--- config.mk ---
export PLATFORM = asap7
export DESIGN_NAME = demux32_8_reg_flat
export DESIGN_NICKNAME = d
export VERILOG_FILES = /design/src/rtl/demux_pkg.sv /design/src/rtl/demux32_8_reg_if.sv /design/src/rtl/demux_lane.sv /design/src/rtl/demux32_8_reg.sv /design/src/flat_wrapper.sv
export SDC_FILE = /design/constraint.sdc
export NUM_CORES = 1
export LEC_CHECK = 0
export BUFFER_PORTS_ARGS = -buffer_cell BUFx4_ASAP7_75t_R
export CAP_MARGIN = 5
export CORE_MARGIN = 1
export CORE_UTILIZATION = 50
export CORNER = BC
export CTS_CLUSTER_DIAMETER = 15
export DETAILED_ROUTE_END_ITERATION = 12
export PLACE_DENSITY = 0.82
export SLEW_MARGIN = 20
export SYNTH_ARGS = -nofsm -noshare
export SYNTH_HDL_FRONTEND = slang
export SYNTH_SLANG_ARGS = --single-unit
--- constraint.sdc ---
# times in ps, capacitances in fF
create_clock -name clk -period 210 [get_ports clk]
set_input_delay 10.5 -clock clk [delete_from_list [all_inputs] [get_ports clk]]
set_output_delay 10.5 -clock clk [all_outputs]
set_load 0.5 [all_outputs]
--- src/rtl/demux_pkg.sv ---
// rtl/demux_pkg.sv - shared lane count, select width and lane index constants
package demux_pkg;
  localparam int LANES = 8;
  localparam int SEL_W = 3;

  // Lane indices match the op encoding used by mux32_8
  localparam logic [SEL_W-1:0] LANE_A = 3'd0;
  localparam logic [SEL_W-1:0] LANE_B = 3'd1;
  localparam logic [SEL_W-1:0] LANE_C = 3'd2;
  localparam logic [SEL_W-1:0] LANE_D = 3'd3;
  localparam logic [SEL_W-1:0] LANE_E = 3'd4;
  localparam logic [SEL_W-1:0] LANE_F = 3'd5;
  localparam logic [SEL_W-1:0] LANE_G = 3'd6;
  localparam logic [SEL_W-1:0] LANE_H = 3'd7;
endpackage

--- src/rtl/demux32_8_reg_if.sv ---
// rtl/demux32_8_reg_if.sv - input handshake and per-lane output bundle
interface demux32_8_reg_if
  import demux_pkg::*;
#(
  parameter int WIDTH = 32
);
  logic [WIDTH-1:0]       in_data;
  logic [SEL_W-1:0]       in_op;
  logic                   in_valid;
  logic                   in_ready;
  logic [LANES*WIDTH-1:0] out_data;
  logic [LANES-1:0]       out_valid;
  logic [LANES-1:0]       out_ack;

  modport master (
    output in_data, in_op, in_valid, out_ack,
    input  in_ready, out_data, out_valid
  );

  modport slave (
    input  in_data, in_op, in_valid, out_ack,
    output in_ready, out_data, out_valid
  );
endinterface

--- src/rtl/demux_lane.sv ---
// rtl/demux_lane.sv - one-word holding register with valid flag and ack drain
module demux_lane #(
  parameter int WIDTH = 32
) (
  input  logic             clk,
  input  logic             rst_n,
  input  logic             load,
  input  logic             ack,
  input  logic [WIDTH-1:0] d,
  output logic [WIDTH-1:0] q,
  output logic             valid,
  output logic             free
);
  // An acked lane can be refilled in the same cycle
  assign free = ~valid | ack;

  always_ff @(posedge clk or negedge rst_n) begin
    if (!rst_n) begin
      q     <= '0;
      valid <= 1'b0;
    end else if (load) begin
      q     <= d;
      valid <= 1'b1;
    end else if (ack) begin
      valid <= 1'b0;
    end
  end
endmodule

--- src/rtl/demux32_8_reg.sv ---
// rtl/demux32_8_reg.sv - registered 1-to-8 word distributor with per-lane ack
module demux32_8_reg
  import demux_pkg::*;
#(
  parameter int WIDTH = 32,
  parameter int CNT_W = 16
) (
  input  logic              clk,
  input  logic              rst_n,
  demux32_8_reg_if.slave    bus,
  output logic [CNT_W-1:0]  accept_cnt,
  output logic              busy
);
  logic [LANES-1:0]       free;
  logic [LANES-1:0]       load;
  logic [LANES-1:0]       valid;
  logic [LANES*WIDTH-1:0] q_all;
  logic                   accept;

  assign bus.in_ready = free[bus.in_op];
  assign accept       = bus.in_valid & bus.in_ready;
  assign load         = accept ? (LANES'(1) << bus.in_op) : '0;

  for (genvar k = 0; k < LANES; k++) begin : g_lane
    demux_lane #(.WIDTH(WIDTH)) u_lane (
      .clk   (clk),
      .rst_n (rst_n),
      .load  (load[k]),
      .ack   (bus.out_ack[k]),
      .d     (bus.in_data),
      .q     (q_all[k*WIDTH +: WIDTH]),
      .valid (valid[k]),
      .free  (free[k])
    );
  end

  assign bus.out_data  = q_all;
  assign bus.out_valid = valid;
  assign busy          = |valid;

  always_ff @(posedge clk or negedge rst_n) begin
    if (!rst_n) begin
      accept_cnt <= '0;
    end else if (accept) begin
      accept_cnt <= accept_cnt + CNT_W'(1);
    end
  end
endmodule
--- src/flat_wrapper.sv ---
// flat-port wrapper written by rule: the top's interface ports become plain ports
module demux32_8_reg_flat import demux_pkg::*;
#(
  parameter int WIDTH = 32,
  parameter int CNT_W = 16
)
  (clk, rst_n, accept_cnt, busy, bus_in_data, bus_in_op, bus_in_valid, bus_out_ack, bus_in_ready, bus_out_data, bus_out_valid);
  demux32_8_reg_if #(.WIDTH(WIDTH)) bus_i ();
  input  logic clk;
  input  logic rst_n;
  output logic [CNT_W-1:0] accept_cnt;
  output logic busy;
  input wire logic [$bits(bus_i.in_data)-1:0] bus_in_data;
  input wire logic [$bits(bus_i.in_op)-1:0] bus_in_op;
  input wire logic [$bits(bus_i.in_valid)-1:0] bus_in_valid;
  input wire logic [$bits(bus_i.out_ack)-1:0] bus_out_ack;
  output wire logic [$bits(bus_i.in_ready)-1:0] bus_in_ready;
  output wire logic [$bits(bus_i.out_data)-1:0] bus_out_data;
  output wire logic [$bits(bus_i.out_valid)-1:0] bus_out_valid;
  assign bus_i.in_data = bus_in_data;
  assign bus_i.in_op = bus_in_op;
  assign bus_i.in_valid = bus_in_valid;
  assign bus_i.out_ack = bus_out_ack;
  assign bus_in_ready = bus_i.in_ready;
  assign bus_out_data = bus_i.out_data;
  assign bus_out_valid = bus_i.out_valid;
  demux32_8_reg #(.WIDTH(WIDTH), .CNT_W(CNT_W)) u_core (.clk(clk), .rst_n(rst_n), .bus(bus_i), .accept_cnt(accept_cnt), .busy(busy));
endmodule
# Yosys cells after proc, flatten, opt, wreduce, memory -nomap -nowiden
# Cells that the tools add are included.
# classes
n_addsub	1
magnitude_cmp	1
shifts	1
mux	19
n_bitwise	17
n_reduce_logical	9
# op_table
operator	count
two-way mux 1 bit	17
adder 16 x 1 -> 16 bit, second input constant	1
nonzero test 2 bit	8
two-way mux 8 bit	1
NOT 1 bit	8
bitwise OR 1 bit	8
OR reduction 8 bit	1
<< shifter 1 x 3 -> 8 bit, first input constant	1
less-than comparator 3 x 4 -> 1 bit, second input constant	1
binary-select mux 1 bit (select 3 bit)	1
AND 1 bit	1
# word_totals
register_bits	280
inputBits	46
out_inout_bits	282
wordCells	65

# Longest topological paths before layout
# Gate-level depths: netlist of run 1.
# depth
word_depth	7
depth_mapped	9
depth_no_buf	7

# By module
# From an unflattened synthesis of run 1, not the netlist that was laid out.
# hier_totals
hier_cells	1227
area_unflattened_um2	182.819
# by_module_without_submodules
mod	n_inst	cells_per_inst	area_per_inst_um2	seq_area_each_um2
demux_lane	8	140	20.981	12.510
demux32_8_reg	1	107	14.974	6.065

# Worst setup path before layout of run 1
# OpenSTA, ideal clock, no wires.
# synth_path
kind	register to register
startpoint	reg u_core.accept_cnt[0]
endpoint	reg u_core.accept_cnt[14]
setup_ps	14.7
arrival_time_ps	209.4
required_time_ps	195.3
setup_slack_ps	-14.1
stages_incl_launch_ff	7
path_buffers	0
period_less_slack_ps	224.1
path_cell_list	DFFASRHQNx1 -> OR4x1 -> OR3x1 -> OR3x1 -> OR2x2 -> OR5x1 -> XNOR2x2
# synth_between
elab_chain_len	1
# synth_rtl
item	line_no	rtl
start, declared	demux32_8_reg.sv:11	output logic [CNT_W-1:0] accept_cnt,
start signal, assigned	demux32_8_reg.sv:45	accept_cnt <= accept_cnt + CNT_W'(1);
adder 16 x 1 -> 16 bit	demux32_8_reg.sv:45	
# Every way passes these cells.
# A chain may end at the register's enable or synchronous reset.

# Final worst setup path of run 1
# layout_path
startpoint	reg u_core.g_lane[0].u_lane.valid
endpoint	out bus_in_ready
# layout_between
elab_chain_len	4
# layout_rtl
item	line_no	rtl
start, declared	demux_lane.sv:11	output logic valid,
start signal, assigned	demux_lane.sv:20	valid <= 1'b0;
start signal, assigned	demux_lane.sv:23	valid <= 1'b1;
start signal, assigned	demux_lane.sv:25	valid <= 1'b0;
NOT 1 bit	demux_lane.sv:15	assign free = ~valid | ack;
bitwise OR 1 bit	demux_lane.sv:15	
binary-select mux 1 bit (select 3 bit)	demux32_8_reg.sv:20	assign bus.in_ready = free[bus.in_op];
two-way mux 1 bit (implied by the code)	demux32_8_reg.sv:20	
end, declared	flat_wrapper.sv:17	output wire logic [$bits(bus_i.in_ready)-1:0] bus_in_ready;
# Every way passes these cells. The select of a mux whose other input is x is not followed.

==> results of run 1 <==
## power breakdown
part | switching (mW) | internal [mW] | leakage [nW] | total [mW]
Sequential | 0.469 | 2.37 | 32.4 | 2.84
Clock | 0.717 | 0.959 | 6.85 | 1.68
Combinational | 0.846 | 1.61 | 104 | 2.46
## layout make-up
class | instances | share of cell area
Timing Repair Buffer | 656 | 0.238
Tie cell | 280 | 0.0446
Sequential cell | 280 | 0.387
Clock buffer | 54 | 0.0293
Clock inverter | 1 | 0.000372
Inverter | 295 | 0.0472
Multi-Input combinational cell | 593 | 0.239
Tap cell | 140 | 0.0149
## layer usage
metal  vias up  track usage  wire, µm
M1        5259            -         -
M2        8146        0.324      1680
M3        1566        0.303      2780
M4         226       0.0480       873
M5           2       0.0319       200
M6           2            0         0
M7           -            0         2
## state kept, by name, summed over array words and instances (netlist names)
name / flops
u_core.accept_cnt: 16
u_core.g_lane.u_lane.q: 256
u_core.g_lane.u_lane.valid: 8
## synth_stat cells (3+ instances only)
library cell,n
DFFASRHQNx1,280
AND5x1,8
OR2x2,3
OR3x1,10
INVx1,294
AO21x1,144
OA211x2,8
OR4x1,7
NOR2x1,258
XNOR2x2,11
BUFx12f,12
BUFx3,8
BUFx4f,3
BUFx2,17
AO21x2,120
BUFx6f,29
AND4x1,3
## final timing paths
kind,startpoint,to,slack (ps)
setup / recovery,u_core.g_lane[0].u_lane.valid,bus_in_ready,-56
hold / removal,rst_n,u_core.g_lane[5].u_lane.q[22],5
setup reg to reg,u_core.g_lane[4].u_lane.valid,u_core.g_lane[6].u_lane.q[12],-40
hold reg to reg,u_core.accept_cnt[12],u_core.accept_cnt[12],42
max in group asynchronous,rst_n,u_core.accept_cnt[4],102
min in group clk,bus_in_valid,u_core.accept_cnt[1],8
## through the flow
step	util	setup WS, ps	total power [mW]	setup TNS, ps	area (µm²)
after floorplan	-	-8.01	3.90	-1155	200
after global placement	0.652	-15.1	5.00	-2092	236
after detailed placement	0.652	-17.3	5.04	-2730	236
after CTS	0.742	-67.4	6.82	-7376	268
after global routing	0.759	-64.8	7.14	-9040	274
final	0.759	-56.2	6.97	-7802	274
## cells in the final DEF (no fill, tap or decap), types with 2 or more instances in the layout
cell type	count
BUFx4	329
INVx1	294
DFFASRHQNx1	280
TIEHIx1	280
BUFx2	200
AO21x1	144
NOR2x1	130
NOR2x2	128
AO21x2	120
BUFx3	60
BUFx6f	58
BUFx8	33
AND5x2	13
BUFx4f	13
BUFx12f	12
XNOR2x2	11
OR3x1	10
OA211x2	8
OR4x1	7
AND4x2	4
BUFx12	4
OR2x2	3
OR4x2	2
OR5x1	2
AOI21x1	2
## worst max-delay path, delay by kind of cell, from the launching register on
kind / cells / cell delay [ps]
buf+inv: 4 / 44
compound gates: 1 / 25
flops: 1 / 43
simple gates: 3 / 64
## repair_timing
item	CTS	global route
gates resized for setup	99	100
setup buffers	29	14
setup endpoints to repair	271	281
cloned	45	2
hold buffers	178	0
pin swaps	15	11
endpoints found under the hold margin	530	0
## cell families after synthesis
family | after synthesis
AO/OA/AOI/OAI | 276
XOR/XNOR | 12
buffers and inverters | 364
flip-flops | 280
other | 1
AND/OR/NAND/NOR | 297
==> out/metrics.cfg, run 1 <==
[synthesis]
avgSynthCellArea_um2=0.149
ys.flop_type=DFFASRHQNx1
synth-seq-area-share=0.579
synth_cell_type_count=27
ys_ff_latch=280
netlist_area_um2=183
netlist_top_cells_area=DFFASRHQNx1 (58%), NOR2x1 (12%), INVx1 (7.0%), AO21x1 (6.9%), AO21x2 (6.7%)
synth_top_area_frac=0.579
synth_fa_ha_area_frac=0
yosysTopAreaCell=DFFASRHQNx1
synth_compound_area_frac=0.143
synth_cells=1230
synth_comb_area_leader=simple AND/OR/NAND/NOR gates
synth-simple-area-share=0.144
async_reset_ff_frac=1.00
synthXorXnorAreaFrac=0.0106
yosys_warnings=1

[cells_and_area]
fin_cells=2299
syn_to_final_growth_pct=49.5
nets=2183
drive_above_1_share=0.465
antenna_cells=0
seq_area_um2=106
fill_cells=1447
multi_input_area_um2=65.4

[cts]
cts_tree=built
clockRootBuffer=BUFx4
clock_sink_count=280
cts_buffer_depth=3
clkTransAtPathRegs_ps=13
insertion_delay_ps=78
cts_buffers=31
cts-htree-levels=1

[route]
vias=15200
drtIter0Drc=412
route.detailed.drc=0
route.detailed.wl_per_inst_um=2.41
via_per_inst=6.61
routed_wl_um=5530
antenna_left=0
dr.pass1.iters=4

[worst_setup_path]
arrival_ps=256
crit_path_frequent_cell=BUFx6f
r2r_cells=8
critPathMaxStageDelay_ps=43
start_kind=register
crit_path_end_kind=output pin
cp_slowest_cell=DFFASRHQNx1
crit_fanout=2
worstSetupPathType=register to output pin
crit_required_ps=200
path_cells=OR3x1 -> OA211x2 -> OR4x2 -> BUFx6f -> NAND2x2 -> INVx4 -> BUFx6f -> BUFx6f

[sta]
slew_viol_final=0
hold_viol=0
whs_ps=5.00
setup_viol_count_final=280
rsz0062_at_grt=true
max_freq_ghz=3.76
finalCritPeriodShare=1.27
setup_slack_ps=-56.2
fin_worst_skew_ps=5.94
worst_slew_pin_slew_ps=157
period_needed_ps=266
relSlewSlack=0.511

[floorplanning]
initial_core_util=0.508
core-area_um2=361
io_pins=328
die_w_um=21.2
die_area_um2=447
die_h_um=21.2
num_rows=70

[power]
irDropWorstVdd_mv=6.94
leakage_nw=144
powerDensity_nw_per_um2=25400

[flow_run]
max-cap-violations=0

[global_route]
grt_pass1_vias=14000
grt_start_max_net_pins=49
grt_pass1_wl_um=8200
grt_usage=0.144
grt-ovfl-total=0

[placed_design]
port_buffers=327
dp.cells=1982
place_congestion=0.592
hpwl_um=3290

[worst_hold_path]
hp-class=input port to asynchronous set/reset pin

[status]
status=finished, violations left
violations=negative setup slack

(Power assumes the default switching activity.)
==> run 2: changes to the inputs <==
PLACE_DENSITY = 0.79   (was 0.82)
clock period = 250 ps   (was 210 ps; I/O delays follow)
==> run 2 against run 1 <==
The flow still finishes with violations (negative setup slack). Via count shrank 8.8%. Clock power decreased by 10%. Non-clock buffer count fell by 102. Final cell count down 4.7%. Clock skew down 0.067 ps. Wire length decreased by 17%. Die area unchanged. Sequential cell count unchanged. Core utilization shrank 5.6 points.
==> out/metrics.cfg, run 2 (synthesis gave the netlist of run 1 again) <==
[status]
status=finished, violations left
violations=negative setup slack

[placed_design]
place_area_um2=229  ; -2.9%
hpwl_um=3190  ; -3.3%
dp.cells=1944  ; -1.9%
port_buffers=327  ; unchanged
place_congestion=0.584  ; -1.4%

[cells_and_area]
antenna_cells=0  ; unchanged
final_common_cell=BUFx4
fin_cells=2190  ; -4.7%
fin_area_um2=254  ; -7.4%
drive_above_1_share=0.382  ; -0.0831
syn_to_final_growth_pct=38.5
nets=2073  ; -5.0%
top_register=u_core.g_lane.u_lane.q
largest_reg_flops=256  ; unchanged
final_cell_mix=BUFx4 (329), INVx1 (294), DFFASRHQNx1 (280), TIEHIx1 (280), NOR2x1 (240)
top_regs=u_core.g_lane.u_lane.q: 256 flops, u_core.accept_cnt: 16 flops, u_core.g_lane.u_lane.valid: 8 flops

[floorplanning]
die_w_um=21.2  ; unchanged
num_rows=70  ; unchanged
initial_core_util=0.508  ; unchanged
die_area_um2=447  ; unchanged
die_h_um=21.2  ; unchanged
core-area_um2=361  ; unchanged
io_pins=328  ; unchanged

[power]
leakage_nw=121  ; -16%
irDropWorstVdd_mv=5.55  ; -20%
powerDensity_nw_per_um2=22600  ; -11%

[sta]
max_freq_ghz=3.94
fin_worst_skew_ps=5.87  ; -0.0671 ps
period_needed_ps=254
hold_viol=0  ; unchanged
setup_slack_ps=-3.68  ; +52.6 ps
finalCritPeriodShare=1.01
relSlewSlack=0.475  ; -0.0356
rsz0062_at_grt=true
worst_slew_pin_slew_ps=168  ; +11.4 ps
whs_ps=1.79  ; -3.21 ps
setup_viol_count_final=18  ; -94%
slew_viol_final=0  ; unchanged

[global_route]
grt_start_max_net_pins=47  ; -4.1%
grt-ovfl-total=0  ; unchanged
grt_pass1_vias=12900  ; -7.5%
grt_usage=0.121  ; -0.0229
grt_pass1_wl_um=7050  ; -14%

[route]
dr.pass1.iters=4  ; unchanged
vias=13900  ; -8.8%
routed_wl_um=4580  ; -17%
via_per_inst=6.33  ; -4.2%
drtIter0Drc=364  ; -12%
antenna_left=0  ; unchanged
route.detailed.wl_per_inst_um=2.09  ; -13%
route.detailed.drc=0  ; unchanged

[cts]
cts-htree-levels=1  ; unchanged
clock_sink_count=280  ; unchanged
cts_tree=built
cts_buffer_depth=3  ; unchanged
cts_buffers=31  ; unchanged
clkTransAtPathRegs_ps=13  ; about the same
clockRootBuffer=BUFx4
insertion_delay_ps=76  ; -2 ps

[worst_setup_path]
worstSetupPathType=register to register
crit_required_ps=310  ; +110 ps
crit_fanout=30  ; +28
arrival_ps=313  ; +57 ps
crit_path_end_kind=register
start_kind=register

[flow_run]
max-cap-violations=0  ; unchanged

[worst_hold_path]
hp-class=input port to register

## run 2: what timing repair did
item,in CTS,in global routing
resized for setup,2,38
setup endpoints to repair,1,108
hold endpoints to repair,526,4
setup buffers,7,0
hold buffers,179,3
pin swaps,5,11
gates cloned,0,1
## run 2: where the power goes
part           total [mW]  switching [mW]  internal [mW]
Clock                1.51           0.604          0.905
Sequential           2.32           0.327           1.99
Combinational        1.92           0.666           1.25
Total                5.74            1.60           4.14
## run 2: cell type report
class                   count  area (µm²)
inverters                 295        12.9
flip-flops and latches    280         106
clock inverters             3       0.233
multi-input cells         585        56.8
tie cells                 280        12.2
well taps                 140        4.08
repair buffers            554        52.7
clock buffers              53        8.78
fillers                  1674         107
## run 2: stage by stage
| step | total power [mW] | util | setup TNS (ps) | worst slack (ps) |
|---|---|---|---|---|
| 6_report | 5.74 | 0.703 | -27.9 | -3.68 |
| 3_5_place_dp | 4.14 | 0.633 | 0 | 12.3 |
| 5_1_grt | 5.91 | 0.703 | -99.1 | -6.72 |
| 3_3_place_gp | 4.12 | 0.633 | 0 | 15.3 |
| 4_1_cts | 5.72 | 0.696 | 0 | 0.0773 |
| 2_1_floorplan | 3.21 | - | 0 | 25.9 |
## run 2: final timing paths
path / end / slack [ps] / cells past startpoint / from
min reg2reg: u_core.accept_cnt[11] / 44 / 1 / u_core.accept_cnt[11]
max: u_core.g_lane[3].u_lane.q[5] / -4 / 8 / u_core.g_lane[0].u_lane.valid
max reg2reg: u_core.g_lane[3].u_lane.q[5] / -4 / 8 / u_core.g_lane[0].u_lane.valid
min: u_core.g_lane[0].u_lane.q[14] / 2 / 5 / bus_in_data[14]
min in group asynchronous: u_core.g_lane[6].u_lane.q[29] / 5 / 5 / rst_n
max in group asynchronous: u_core.g_lane[0].u_lane.q[27] / 157 / 6 / rst_n
## run 2: metal layers
metal / global-route usage / wire, µm / vias up
M3: 0.249 / 2270 / 1180
M2: 0.276 / 1460 / 7443
M6: 0 / 0 / 0
M7: 0 / 0 / -
M1: - / - / 5009
M5: 0.0278 / 177 / 0
M4: 0.0427 / 665 / 236
## run 2: worst max-delay path, cell delays in order, from the launching register on
cell and delay (ps):
DFFASRHQNx1 44, OR3x1 22, OA211x2 25, OR4x2 35, BUFx4f 18, AND5x2 24, BUFx10 20, NOR2x1 14
AO21x2 15
==> run 3: changes to the inputs <==
CORE_MARGIN = 1.5   (was 1)
CORE_UTILIZATION = 55   (was 50)
PLACE_DENSITY = 0.85   (was 0.79)
==> run 3 against run 2 <==
The run still ends with negative setup slack unresolved. Sequential cell count unchanged. Total power fell by 1.6%. Non-clock buffer count increased by 5. Setup slack improved by 3.6 ps. Via count is 3.2% higher. Combinational power rose by 2%. Sequential share of layout area grew 0.17 points. Design area shrank 0.41%. Register-to-register slack improved by 4 ps. Die area grew 1.0%. Fmax increased by 1.4%. Hold slack better by 1.2 ps. Critical path type unchanged.
==> out/metrics.cfg, run 3 (synthesis gave the netlist of run 1 again) <==
[sta]
slew_viol_final=0  ; unchanged
rsz0062_at_grt=true
relSlewSlack=0.400  ; -0.0746
setup_viol_count_final=1  ; -17
period_needed_ps=250  ; -3.60 ps
fin_setup_tns_ps=-0.0827  ; +27.8 ps
worst_slew_pin_slew_ps=192  ; +23.9 ps
fin_worst_skew_ps=6.73  ; +0.858 ps
whs_ps=3.03  ; +1.23 ps
finalCritPeriodShare=1.00  ; -0.0144
hold_viol=0  ; unchanged
max_freq_ghz=4.00  ; +1.4%
setup_slack_ps=-0.0827  ; +3.60 ps

[cells_and_area]
top_regs=u_core.g_lane.u_lane.q: 256 flops, u_core.accept_cnt: 16 flops, u_core.g_lane.u_lane.valid: 8 flops
fill_cells=1423  ; -15%
nets=2078  ; +0.24%
syn_to_final_growth_pct=37.9
seq_area_um2=106  ; unchanged
final_cell_mix=BUFx4 (328), INVx1 (294), DFFASRHQNx1 (280), TIEHIx1 (280), NOR2x1 (242)
largest_reg_flops=256  ; unchanged
post-route-util=0.768  ; +0.0653
multi_input_area_um2=56.7  ; -0.21%
final_common_cell=BUFx4
top_register=u_core.g_lane.u_lane.q
antenna_cells=0  ; unchanged
fin_cells=2187  ; -0.14%
drive_above_1_share=0.382  ; about the same

[global_route]
grt_usage=0.129  ; +0.00745
grt_pass1_vias=13000  ; +0.38%
grt_start_max_net_pins=57  ; +21%
grt-ovfl-total=0  ; unchanged
grt_pass1_wl_um=7500  ; +6.3%

[worst_setup_path]
arrival_ps=310  ; -3 ps
path_buf_inv=2  ; unchanged
cp_slowest_cell=DFFASRHQNx1
crit_fanout=23  ; -23%
cp_top_family=simple AND/OR/NAND/NOR gates
worstSetupPathType=register to register
critPathMaxStageDelay_ps=43  ; about the same
crit_path_end_kind=register
crit_required_ps=310  ; about the same
start_kind=register
timing.reg2reg.setup_slack_ps=-0.08  ; +4 ps
path_cells=OR3x1 -> OA211x2 -> OR4x2 -> BUFx6f -> AND5x2 -> BUFx12f -> NOR2x1 -> AO21x2

[route]
routed_wl_um=5030  ; +9.9%
m4_length_um=828  ; +25%
drtIter0Drc=440  ; +21%
antenna_left=0  ; unchanged
via_per_inst=6.54  ; +3.3%
route.detailed.wl_per_inst_um=2.30  ; +10%
route.detailed.drc=0  ; unchanged
wl_m2_um=1490  ; +1.8%
dr_wl_m3_um=2530  ; +11%
dr.pass1.iters=4  ; unchanged
vias=14300  ; +3.2%

[status]
violations=negative setup slack
status=finished, violations left

[cts]
cts-htree-levels=1  ; unchanged
clkTransAtPathRegs_ps=12  ; about the same
cts_buffer_depth=3  ; unchanged
cts_buffers=31  ; unchanged
clockRootBuffer=BUFx4
insertion_delay_ps=77  ; about the same
clock_sink_count=280  ; unchanged
cts_tree=built

[floorplanning]
num_rows=67  ; -4.3%
initial_core_util=0.557  ; +0.0495
die_w_um=21.3  ; +0.52%
die_area_um2=452  ; +1.0%
die_h_um=21.3  ; +0.52%
core-area_um2=329  ; -8.9%
io_pins=328  ; unchanged

[power]
irDropWorstVdd_mv=6.00  ; +8.0%
leakage_nw=120  ; -0.80%
powerDensity_nw_per_um2=22400  ; -1.1%

[placed_design]
port_buffers=327  ; unchanged
place_congestion=0.583  ; about the same
pre_cts_ws_ps=9.47  ; -2.87 ps
dp.cells=1937  ; -0.36%
hpwl_um=3350  ; +5.1%

[flow_run]
max-cap-violations=0  ; unchanged

[worst_hold_path]
hp-class=input port to register

[run 3: changes by cell type in the layout (fill, tap and decap cells not counted), sizes merged]
cell,change
INV,-1
BUF,+4
[run 3: metrics by stage]
step                cell area (µm²)  total power [mW]
floorplan                       196              3.21
global placement                228              4.13
detailed placement              228              4.16
CTS                             250              5.60
global route                    253              5.81
finish                          253              5.65
[run 3: cell type report]
cell class | instances | area share
Clock buffer | 52 | 0.0307
Clock inverter | 2 | 0.000692
Inverter | 295 | 0.0511
Sequential cell | 280 | 0.420
Tie cell | 280 | 0.0484
Timing Repair Buffer | 559 | 0.210
Multi-Input combinational cell | 585 | 0.224
Tap cell | 134 | 0.0155
[run 3: tightest hold or removal path, cell delays in order]
cell and delay [ps]:
BUFx2 11, BUFx2 12, BUFx4 17, BUFx2 19, AO21x1 18
[run 3: timing repair]
action,in CTS,in global routing
pin swaps,4,6
gates resized for setup,3,42
cloned,0,0
endpoints found under the hold margin,415,18
endpoints found under the setup margin,1,80
hold buffers,175,13
setup buffers,7,1
[run 3: final timing paths]
check	startpoint	to	cells after the start
setup / recovery	u_core.g_lane[4].u_lane.valid	u_core.g_lane[5].u_lane.q[10]	8
hold / removal	bus_in_data[14]	u_core.g_lane[0].u_lane.q[14]	5
setup reg to reg	u_core.g_lane[4].u_lane.valid	u_core.g_lane[5].u_lane.q[10]	8
hold reg to reg	u_core.accept_cnt[12]	u_core.accept_cnt[12]	1
max in group asynchronous	rst_n	u_core.g_lane[2].u_lane.q[3]	7
min in group asynchronous	rst_n	u_core.g_lane[3].u_lane.q[11]	6
[run 3: report_power, final]
part           switching, mW  total (mW)  internal [mW]
clock                  0.599        1.38          0.780
sequential             0.329        2.32           1.99
combinational          0.700        1.96           1.26
[run 3: metal layers]
metal / track usage / up-vias / share of wire
M7: 0 / - / 0
M6: 0 / 0 / 0
M5: 0.0248 / 0 / 0.037
M4: 0.0558 / 235 / 0.16
M3: 0.271 / 1371 / 0.50
M2: 0.279 / 7687 / 0.30
M1: - / 5016 / -
